[src/rtl/alu_issue_arbiter.sv]
// Round-robin issue front end sharing one pipelined ALU among NUM_REQ requesters.
// Each result returns through a credit-guarded FWFT FIFO, tagged with its requester.
`timescale 1ns/1ps
module alu_issue_arbiter #(
   parameter int NUM_REQ   = 4,
   parameter int WIDTH     = 32,
   parameter int ALU_LAT   = 2,
   parameter int RSP_DEPTH = 4,
   localparam int ID_W     = (NUM_REQ > 1) ? $clog2(NUM_REQ) : 1
) (
   input  logic                     clk,
   input  logic                     rst_n,
   input  logic [NUM_REQ-1:0]       req_valid,
   output logic [NUM_REQ-1:0]       req_ready,
   input  logic [4*NUM_REQ-1:0]     req_opcode,
   input  logic [WIDTH*NUM_REQ-1:0] req_a,
   input  logic [WIDTH*NUM_REQ-1:0] req_b,
   input  logic [5*NUM_REQ-1:0]     req_shift,
   output logic [3:0]               alu_opcode,
   output logic [WIDTH-1:0]         alu_input1,
   output logic [WIDTH-1:0]         alu_input2,
   output logic [4:0]               alu_shift,
   input  logic [WIDTH-1:0]         alu_result,
   input  logic [3:0]               alu_flags,
   output logic                     rsp_valid,
   input  logic                     rsp_ready,
   output logic [ID_W-1:0]          rsp_id,
   output logic [WIDTH-1:0]         rsp_result,
   output logic [3:0]               rsp_flags,
   output logic                     rsp_err,
   output logic                     busy
);

   localparam int STAGES = ALU_LAT + 1;
   localparam int PTR_W  = $clog2(RSP_DEPTH);
   localparam int CNT_W  = PTR_W + 1;
   localparam int OCC_W  = $clog2(RSP_DEPTH + STAGES + 1);

   typedef struct packed {
      logic            valid;
      logic [ID_W-1:0] id;
      logic            err;
   } tag_t;

   typedef struct packed {
      logic [ID_W-1:0]  id;
      logic             err;
      logic [3:0]       flags;
      logic [WIDTH-1:0] result;
   } rsp_t;

   tag_t             tag_q [STAGES];
   rsp_t             fifo_mem [RSP_DEPTH];
   rsp_t             head;
   logic [PTR_W-1:0] wr_ptr_q, rd_ptr_q;
   logic [CNT_W-1:0] cnt_q, cnt_d;
   logic [OCC_W-1:0] occ;
   logic [ID_W-1:0]  last_q, grant_id, cand;
   logic             grant_vld, credit_ok, accept, push, pop;
   logic [3:0]       sel_opcode;
   logic [WIDTH-1:0] sel_a, sel_b;
   logic [4:0]       sel_shift;
   logic             sel_err;
   logic [3:0]       alu_opcode_q;
   logic [WIDTH-1:0] alu_input1_q, alu_input2_q;
   logic [4:0]       alu_shift_q;

   function automatic logic [ID_W-1:0] wrap_id(input int n);
      return ID_W'(n % NUM_REQ);
   endfunction

   // Every accepted op is either in the tag pipeline or the FIFO until popped.
   always_comb begin
      occ = OCC_W'(cnt_q);
      for (int s = 0; s < STAGES; s++) occ = occ + OCC_W'(tag_q[s].valid);
   end

   assign credit_ok = (occ < OCC_W'(RSP_DEPTH));
   assign busy      = (occ != '0);

   // NOTE: every signal written here gets a default first, so no latch is inferred.
   always_comb begin
      grant_vld = 1'b0;
      grant_id  = '0;
      cand      = '0;
      for (int k = 1; k <= NUM_REQ; k++) begin
         cand = wrap_id(int'(last_q) + k);
         if (!grant_vld && req_valid[cand]) begin
            grant_vld = 1'b1;
            grant_id  = cand;
         end
      end
   end

   assign accept = grant_vld & credit_ok & rst_n;

   always_comb begin
      req_ready = '0;
      if (accept) req_ready[grant_id] = 1'b1;
   end

   always_comb begin
      sel_opcode = req_opcode[4*int'(grant_id) +: 4];
      sel_a      = req_a[WIDTH*int'(grant_id) +: WIDTH];
      sel_b      = req_b[WIDTH*int'(grant_id) +: WIDTH];
      sel_shift  = req_shift[5*int'(grant_id) +: 5];
      sel_err    = (sel_opcode == 4'd5) || (sel_opcode >= 4'd10);
   end

   assign push  = tag_q[STAGES-1].valid;
   assign pop   = rsp_valid & rsp_ready;
   assign cnt_d = cnt_q + CNT_W'(push) - CNT_W'(pop);

   // NOTE: sequential state uses non-blocking assignments so all flops update together.
   always_ff @(posedge clk or negedge rst_n) begin
      if (!rst_n) begin
         last_q       <= ID_W'(NUM_REQ - 1);
         alu_opcode_q <= '0;
         alu_input1_q <= '0;
         alu_input2_q <= '0;
         alu_shift_q  <= '0;
         for (int s = 0; s < STAGES; s++) tag_q[s] <= '0;
         wr_ptr_q     <= '0;
         rd_ptr_q     <= '0;
         cnt_q        <= '0;
      end else begin
         tag_q[0] <= '0;
         if (accept) begin
            last_q       <= grant_id;
            alu_opcode_q <= sel_opcode;
            alu_input1_q <= sel_a;
            alu_input2_q <= sel_b;
            alu_shift_q  <= sel_shift;
            tag_q[0]     <= '{valid: 1'b1, id: grant_id, err: sel_err};
         end
         for (int s = 1; s < STAGES; s++) tag_q[s] <= tag_q[s-1];
         if (push) wr_ptr_q <= wr_ptr_q + PTR_W'(1);
         if (pop)  rd_ptr_q <= rd_ptr_q + PTR_W'(1);
         cnt_q <= cnt_d;
      end
   end

   // NOTE: FIFO storage is not reset; the count alone defines which entries are live.
   always_ff @(posedge clk) begin
      if (push)
         fifo_mem[wr_ptr_q] <= '{id: tag_q[STAGES-1].id, err: tag_q[STAGES-1].err,
                                 flags: alu_flags, result: alu_result};
   end

   assign head       = fifo_mem[rd_ptr_q];
   assign rsp_valid  = (cnt_q != '0);
   assign rsp_id     = rsp_valid ? head.id     : '0;
   assign rsp_err    = rsp_valid ? head.err    : 1'b0;
   assign rsp_flags  = rsp_valid ? head.flags  : '0;
   assign rsp_result = rsp_valid ? head.result : '0;

   assign alu_opcode = alu_opcode_q;
   assign alu_input1 = alu_input1_q;
   assign alu_input2 = alu_input2_q;
   assign alu_shift  = alu_shift_q;

endmodule

[config.mk]
export PLATFORM = ihp-sg13g2
export DESIGN_NAME = alu_issue_arbiter
export DESIGN_NICKNAME = d
export VERILOG_FILES = /design/src/rtl/alu_issue_arbiter.sv
export SDC_FILE = /design/constraint.sdc
export NUM_CORES = 1
export LEC_CHECK = 0
export ABC_AREA = 1
export BUFFER_PORTS_ARGS = -buffer_cell sg13g2_buf_4
export CORE_AREA = 18 18 197 377
export DETAILED_ROUTE_END_ITERATION = 10
export DIE_AREA = 0 0 215 395
export HOLD_SLACK_MARGIN = 0.03
export PLACE_DENSITY = 0.67
export REMOVE_ABC_BUFFERS = 1
export SLEW_MARGIN = 20
export SYNTH_ARGS = -nofsm -noshare
export SYNTH_HDL_FRONTEND = slang
export SYNTH_SLANG_ARGS = --single-unit
[constraint.sdc]
create_clock -name clk -period 1.8 [get_ports clk]
set_input_delay 0.09 -clock clk [delete_from_list [all_inputs] [get_ports clk]]
set_output_delay 0.09 -clock clk [all_outputs]
set_load 0.01 [all_outputs]
==> summary.md, run 1 <==
| Metric | Value |
|---|---|
| Wire per inst | approximately 28 um |
| Setup ws final | 52.5 ps |
| Horiz. Die Dim | 215 um |
| CTS tree | built |
| Crit-path max FO | 8 |
| Setup slack, reg-to-reg | 50 ps |
| Reg2Reg Depth | 16 |
| CTS Buf Count | 41 |
| Total power draw | between 30 and 40 mW |
| Vias per cell | about 5.4 |
| Max-fanout violation count | 0 |
| YS warnings | 1 |
| Max Transition Viols Final | 0 |
| Clock Latency Late Sink | ~260 ps |
| Leak | roughly 2000 nW |
| Clk slew on worst S/H paths | 30 ps |
| Initial antenna violation count | 0 |
| Die area | 0.0849 sq mm |
| Gate Count Post-Synth | around 1700 |
| Synth unique cells | 29 |
| Proportion of layout cells with a drive suffix above 1 | between 30% and 40% |
| Synth Register Bits | 250 |
| Largest family of logic cells by synthesized area | simple AND/OR/NAND/NOR gates |
| # rows | 94 |
| Total grt overflow | 0 |
| # fillers | 3464 |
| Worst setup SP type | flop |
| Pre-CTS WS | -16.4 ps |
| Number of H-tree levels | 3 |
| Number of global-route vias before repair | 14300 |
| Nets | 2815 |
| Commonest non-fill, non-tap cell in the layout | buf_4 |
| Count of buffers from port buffering | ~450 |
| Area added between synthesis and finish | 36.3% |
| Starting Density | between 40% and 50% |
| Sequential element share of the synthesized area | 45.3% |
| Min-Delay Path Class | in2async |
| WL final | 68500 um |
| Core area | around 0.063 sq mm |
| DR vias | 13300 |
| Worst-margin pin slew | 340 ps |
| Simple-Gate Fraction of Synth Area | 27.4% |
| DRT iter0 DRCs | 633 |
| VDD IR-drop max | 30.1 mV |
| DRC | 0 |
| First-pass GRT wire length | 102000 um |
| Synth Area per Inst | 15.8 sq um |
| Num ports | 453 |
| Clock Path Buffers | 3 |
| GRT Util Overall | 10.6% |
| # setup viols final | 0 |
| FF-to-FF Start | last_q[0] |
| Final hold vios | 0 |
| Fmax | 572 MHz |
| Clk_skew | 6.95 ps |
| Hold_buf cts | 0 |
| Antenna viol nets, final | 0 |
| R2R Path End | alu_input1[16] |
| Final RePlAce weighted congestion | roughly 0.67 |
| Synthesized area | roughly 0.027 sq mm |
| Ant. Diodes | 0 |
| Xor/xnor cell area share of the yosys netlist | less than 1% |
| Final min period | approximately 1700 ps |
| Largest net degree at the start of global routing | 9 |
| Multiplexer area fraction after synthesis | 0.134% |
| Tapcell count | 0 |
| Worst endpoint required time | 1930 ps |
| Outcome | complete, no violations |
| Power density over the cells | 920 mW/mm^2 |
| CP endpoint kind | flop |
| Clock Root Buffer | buf_16 |
| Chip height | 395 um |
| Crit Path Class | reg2reg |
| Max Cap Viol | 0 |
| Synthesized-area fraction occupied by ao, oa, aoi and oai cells | 15.9% |
| Commonest non-fill, non-tap cells in the layout | buf_4, nand2_1, dfrbpq_1, o21ai_1, nand2b_1 |
| Fin crit share | 97.1% |
| Slew headroom | around 86% |
| Hpwl dp | 56900 um |
| 1st-pass router iterations | 4 |
| Arrival time at the worst endpoint | 1880 ps |
| Clk sinks | 250 |
-- final cells by class --
type                            count  area, sq um  area share, %
Tie cell                          156         1130           3.07
Inverter                          103          602           1.63
Multi-Input combinational cell   1228        12000           32.4
Timing Repair Buffer              700         9010           24.4
Clock buffer                       42         1910           5.17
Sequential cell                   250        12300           33.2
-- per-stage QoR --
step | util [%] | cell area [sq um] | hold slack [ps] | TNS (ps) | instances
floorplan | - | 25900 | 184 | -262250 | 1737
global placement | 54.7 | 34700 | 184 | 0 | 2417
detailed placement | 54.7 | 34700 | 184 | -16.4 | 2419
CTS | 57.9 | 36700 | 36.0 | 0 | 2471
global route | 58.1 | 36900 | 46.0 | -216 | 2479
finish | 58.1 | 36900 | 66.0 | 0 | 2479
-- where the power goes --
part / internal (mW) / switching, mW
Clock: 3.40 / 1.71
Sequential: 11.3 / 0.908
Combinational: 8.20 / 8.35
Total: 22.9 / 11.0
-- layer usage --
metal | routed length (um) | GRT usage, %
Metal3 | 34500 | 19.1
Metal4 | 876 | 0.0561
Metal2 | 33000 | 23.4
Metal5 | 4 | 0
-- worst max path at each step --
stage | start | to | cells past startpoint
floorplan | last_q[0] | alu_input1[22] | 11
global placement | last_q[0] | alu_input1[16] | 14
detailed placement | last_q[0] | alu_input2[24] | 16
CTS | tag_q[11] | req_ready[0] | 15
global route | tag_q[11] | req_ready[2] | 14
finish | last_q[0] | alu_input1[16] | 16
-- synth_stat cells (all sizes together) --
cell    number  area (sq um)
nand3      122          1110
xnor2       11           160
xor2         3          43.5
nand3b       3          38.1
nand2      275          2080
inv        103           595
nor2b      140          1630
mux2         2          36.3
nor3         3          27.2
dfrbpq     250         12200
nand4        1          10.9
a21oi      222          2480
tiehi        1          7.26
o21ai      199          1810
nor2        25           218
nand2b     222          2310
buf        127          2250
-- what timing repair did --
| action | 4_1_cts | 5_1_grt |
|---|---|---|
| pin swaps | 4 | 7 |
| setup buffers | 10 | 9 |
| endpoints found under the setup margin | 5 | 58 |
| gates resized for setup | 3 | 19 |
-- logic make-up (layout without fill, tap and decap cells) --
logic type,Yosys count,after routing
AOI/OAI and AO/OA,421,421
xor gates and xnor gates,14,14
buffers and inverters,230,845
DFF,250,250
muxes,2,2
other,1,156
and+or+nand+nor,791,791
-- flip-flops by register name (all words and copies together), names as in the netlist --
register	count
alu_input1	32
alu_input2	32
alu_opcode	4
alu_shift	5
cnt_q	3
fifo_mem	156
last_q	2
push	1
rd_ptr_q	2
tag_q	11
wr_ptr_q	2
-- worst max-delay path: stages (launching register included) --
cell	delay, ps
dfrbpq_2	260
buf_8	110
xor2_1	120
nand2_2	100
nand2_2	70
nand2_2	50
nand2_2	40
nand2_2	50
nand2_2	60
buf_16	90
buf_8	80
buf_8	80
buf_2	130
nor2b_1	50
a21oi_1	130
nand2b_1	110
nand3_1	70
Note: power is estimated with default switching activity, not from simulation.
==> inputs of run 2 (changes only) <==
Settings changed: CELL_PAD_IN_SITES_DETAIL_PLACEMENT set to 1, CELL_PAD_IN_SITES_GLOBAL_PLACEMENT set to 2, CORE_AREA 18 18 197 377 to 18 18 219 421, DIE_AREA 0 0 215 395 to 0 0 237 439, PLACE_DENSITY 0.67 to 0.81.
==> run 2 against run 1 <==
Register-to-register slack barely moved. Cell count rose by 0.73%. Flip-flop and latch count did not move. Total power rose by 0.62%. First-iteration DRC count fell by 19%. Die area rose by 23%. Largest power group unchanged. Sequential share of layout area fell by 0.16 points. Worst setup slack improved by 6.1 ps. Non-clock buffer count rose by 18.
==> summary.md, run 2 (same netlist as run 1, synthesis figures left out) <==
| Metric | Value |
|---|---|
| Pre-CTS WS | -239 ps |
| Crit-path max FO | 8 |
| CTS Buf Count | 41 |
| Clock Path Buffers | 3 |
| Number of H-tree levels | 3 |
| Crit Path Class | reg2reg |
| Clock Root Buffer | buf_16 |
| Final min period | ~1700 ps |
| Max Transition Viols Final | 0 |
| RSZ-0062 raised after global routing | yes |
| Max FFs per register | approximately 160 |
| Vias per cell | 5.41 |
| Post-Layout Cell Count | 2497 |
| CTS tree | built |
| Tapcell count | 0 |
| CP endpoint kind | flop |
| Clock Latency Late Sink | 270 ps |
| Starting Density | 33.6% |
| Core area | between 0.08 and 0.09 sq mm |
| Number of global-route vias before repair | 15000 |
| DRC | 0 |
| First-pass GRT wire length | 113000 um |
| # setup viols final | 0 |
| Die area | 0.104 sq mm |
| Power density over the cells | 921 mW/mm^2 |
| Clk slew on worst S/H paths | approximately 30 ps |
| Max-fanout violation count | 0 |
| Area added between synthesis and finish | 37.0% |
| Nets | 2833 |
| Worst endpoint required time | 1940 ps |
| Leak | 2780 nW |
| Final hold vios | 0 |
| Antenna viol nets, final | 0 |
| DR vias | 13500 |
| Clk_skew | 6.78 ps |
| DRT iter0 DRCs | 513 |
| Setup ws final | 58.6 ps |
| Ant. Diodes | 0 |
| Proportion of layout cells with a drive suffix above 1 | 34.9% |
| Num ports | around 450 |
| Hold slack | 79.2 ps |
| Arrival time at the worst endpoint | about 1900 ps |
| Commonest non-fill, non-tap cell in the layout | buf_4 |
| # rows | 106 |
| Cells after DPL | 2415 |
| Worst setup SP type | flop |
| Total grt overflow | 0 |
| Wire per inst | 30.7 um |
| Slew headroom | 89.1% |
| Fin crit share | between 90 and 100% |
| Register with the most flip-flops | fifo_mem |
| Fmax | 574 MHz |
| Footprint of the multi-input gates | 0.0120 sq mm |
| Post-layout util | 46.1% |
| Chip height | ~440 um |
| Min-Delay Path Class | in2reg |
| Outcome | complete, no violations |
| Final RePlAce weighted congestion | approximately 0.66 |
| Initial antenna violation count | 0 |
| Horiz. Die Dim | 237 um |
| Largest net degree at the start of global routing | 9 |
| # fillers | 5619 |
| VDD IR-drop max | 16.0 mV |
| Max Cap Viol | 0 |
| Worst-margin pin slew | approximately 270 ps |
| Clk sinks | between 200 and 300 |
| Hpwl dp | 64600 um |
| Register area | 0.0123 sq mm |
| 1st-pass router iterations | 4 |
| GRT Util Overall | 9.64% |
| Commonest non-fill, non-tap cells in the layout | buf_4, nand2_1, dfrbpq_1, o21ai_1 |
| WL final | 76800 um |
| Count of buffers from port buffering | 452 |
-- run 2: routing by layer --
layer / wire length (um) / track usage, % / share of wire, %
Metal5: 0 / 0 / 0
Metal4: 929 / 0.0940 / 1.2
Metal3: 36700 / 16.7 / 48
Metal2: 39100 / 22.3 / 51
-- run 2: report_power, final --
part           internal, mW  switching (mW)
registers              11.3           0.905
clock network          3.40            1.75
logic                  8.20            8.53
total                  22.9            11.2
-- run 2: area by class of cell --
class / count / area share, %
Clock buffer: 42 / 5.14
Inverter: 103 / 1.64
Multi-Input combinational cell: 1228 / 32.3
Sequential cell: 250 / 33.1
Tie cell: 156 / 3.06
Timing Repair Buffer: 718 / 24.8
-- run 2: path summary, 6_finish.rpt --
kind                       depth (start not counted)           start  slack (ps)               to
max                                               16        tag_q[7]          60   alu_input1[26]
min                                                3  alu_result[12]          80  fifo_mem[1][12]
max reg2reg                                       16        tag_q[7]          60   alu_input1[26]
min reg2reg                                        0        tag_q[6]         190         tag_q[2]
max in group asynchronous                          6           rst_n         410   alu_input1[17]
min in group asynchronous                          2           rst_n         420        last_q[0]
-- run 2: critical path, cell delays in order (launching register included) --
cell,delay [ps]
dfrbpq_2,190
inv_2,30
nand2_2,60
a21oi_2,90
xnor2_1,150
nand2_2,90
o21ai_1,60
xnor2_1,130
buf_2,110
nand2_2,80
nor2_2,100
buf_1,110
buf_8,110
buf_8,100
buf_4,110
nand2b_1,60
nand3_1,40
-- run 2: metrics by stage --
stage | total power, mW | TNS [ps] | instance area (sq um)
floorplan | 18.8 | -262250 | 25900
finish | 34.1 | 0 | 37000
global placement | 28.1 | 0 | 34500
detailed placement | 28.5 | -1520 | 34500
CTS | 34.0 | 0 | 36800
global route | 36.3 | -2860 | 37000
-- run 2: repair_timing --
item	4_1_cts	5_1_grt
setup endpoints to repair	25	73
hold buffers	11	2
gates cloned	0	0
setup buffers	12	15
endpoints found under the hold margin	29	2
resized for setup	12	41
pin swaps	4	12
==> inputs of run 3 (changes only) <==
Settings changed: CAP_MARGIN set to 20, MAX_ROUTING_LAYER set to Metal4.
==> run 3 against run 2 <==
Via count shrank 0.10%. Clock skew grew 0.98 ps. Maximum frequency grew 0.33%. Non-clock buffer count shrank 3. Sequential power is essentially flat. Cell count shrank 0.12%. Total power grew 0.21%. Global-route usage grew 3.6 points. Die area is the same. Critical endpoint unchanged. Largest cell class unchanged. Largest power group unchanged. Highest routed layer unchanged.
==> summary.md, run 3 (same netlist as run 1, synthesis figures left out) <==
| Metric | Value |
|---|---|
| Total grt overflow | 0 |
| Fin crit share | a little over nine tenths |
| Clock Path Buffers | 3 |
| Crit Path Class | reg2reg |
| First-pass GRT wire length | 114000 um |
| Vias per cell | 5.41 |
| Final RePlAce weighted congestion | between 0.8 and 0.9 |
| Outcome | complete, no violations |
| Clk sinks | 250 |
| Clock Latency Late Sink | 270 ps |
| Slew headroom | between 80% and 90% |
| DRT iter0 DRCs | 488 |
| Final hold vios | 0 |
| Clk slew on worst S/H paths | around 30 ps |
| Worst-margin pin slew | 277 ps |
| 1st-pass router iterations | 4 |
| Commonest non-fill, non-tap cells in the layout | buf_4, nand2_1, dfrbpq_1, o21ai_1, nand2b_1 |
| Register area | 0.0123 sq mm |
| Worst endpoint required time | 1950 ps |
| Starting Density | 33.6% |
| Max FFs per register | 156 |
| Routed length on Metal3 | 36700 um |
| Max Cap Viol | 0 |
| DR vias | 13500 |
| Num ports | 453 |
| Register with the most flip-flops | fifo_mem |
| Max-fanout violation count | 0 |
| Clk_skew | a little under 8 ps |
| CTS tree | built |
| Area added between synthesis and finish | 36.9% |
| Post-route design area | 0.0370 sq mm |
| Arrival time at the worst endpoint | 1880 ps |
| Area after DPL | 0.0345 sq mm |
| GRT Util Overall | 13.3% |
| Chip height | approximately 440 um |
| Wire length on Metal4 | 674 um |
| Leak | 2780 nW |
| Setup TNS | 0 ps |
| Proportion of layout cells with a drive suffix above 1 | 35.0% |
| Hpwl dp | about 65000 um |
| Initial antenna violation count | 0 |
| Post-Layout Cell Count | 2494 |
| Footprint of the multi-input gates | approximately 0.012 sq mm |
| Min-Delay Path Class | in2reg |
| CP endpoint kind | flop |
| Core area | 0.0804 sq mm |
| Ant. Diodes | 0 |
| Total power draw | between 30 and 40 mW |
| DRC | 0 |
| Metal2 wire length | 39400 um |
| Worst setup SP type | flop |
| RSZ-0062 raised after global routing | yes |
| Largest net degree at the start of global routing | 9 |
| Reg2Reg Depth | 16 |
| Final min period | 1740 ps |
| Commonest non-fill, non-tap cell in the layout | buf_4 |
| Number of global-route vias before repair | approximately 15000 |
| WHS Path Cells | 3 |
| Clock Root Buffer | buf_16 |
| Count of buffers from port buffering | about 450 |
| # setup viols final | 0 |
| VDD IR-drop max | roughly 16 mV |
| Horiz. Die Dim | 237 um |
| # rows | 106 |
| Nets | roughly 2800 |
| Die area | 0.104 sq mm |
| CTS Buf Count | 41 |
| Number of H-tree levels | 3 |
| WL final | 76700 um |
| # fillers | 5621 |
| Fmax | 576 MHz |
| Cells after DPL | 2415 |
| Max Transition Viols Final | 0 |
| Hold slack | 78.5 ps |
| Wire per inst | 30.8 um |
| Crit-path max FO | 8 |
| Antenna viol nets, final | 0 |
| Tapcell count | 0 |
| Power density over the cells | 923 mW/mm^2 |
[run 3: critical path: stages (launching register included)]
cell and delay (ps):
dfrbpq_2 190, inv_2 30, nand2_2 60, a21oi_2 90, xnor2_1 150, nand2_2 90, o21ai_1 60, xnor2_1 130
buf_2 110, nand2_2 80, nor2_2 100, buf_1 110, buf_8 100, buf_8 100, buf_4 110, nand2b_1 60
nand3_1 40
[run 3: stage by stage]
step                      setup WS (ps)  util, %
after floorplan                   -2650        -
after global placement             50.8     43.0
after detailed placement           -239     43.0
after CTS                          6.22     45.7
after global routing               -109     46.1
final                              64.3     46.1
[run 3: what timing repair did]
| action | CTS | global route |
|---|---|---|
| setup buffers | 12 | 14 |
| endpoints found under the setup margin | 25 | 71 |
| hold endpoints to repair | 29 | 0 |
| gates resized for setup | 12 | 46 |
| pin swaps | 4 | 11 |
| hold buffers | 11 | 0 |
[run 3: layer usage]
| layer | track usage, % | share of wire [%] |
|---|---|---|
| Metal5 | - | 0 |
| Metal2 | 22.2 | 51 |
| Metal4 | 0.0940 | 0.88 |
| Metal3 | 16.8 | 48 |
[run 3: power by group]
part	total (mW)	internal [mW]	switching (mW)
Combinational	16.8	8.26	8.55
Clock	5.15	3.40	1.75
Sequential	12.2	11.3	0.901
Total	34.2	23.0	11.2
[run 3: worst paths after layout]
check	from	to	slack (ps)
hold reg to reg	tag_q[6]	tag_q[2]	190
hold / removal	alu_result[12]	fifo_mem[1][12]	80
max in group asynchronous	rst_n	alu_input1[17]	400
setup / recovery	tag_q[7]	alu_input1[26]	60
setup reg to reg	tag_q[7]	alu_input1[26]	60
min in group asynchronous	rst_n	last_q[0]	430
[run 3: area by class of cell]
cell class,count,share of cell area (%)
Clock buffer,42,5.14
Inverter,103,1.64
Multi-Input combinational cell,1228,32.3
Sequential cell,250,33.1
Tie cell,156,3.06
Timing Repair Buffer,715,24.7
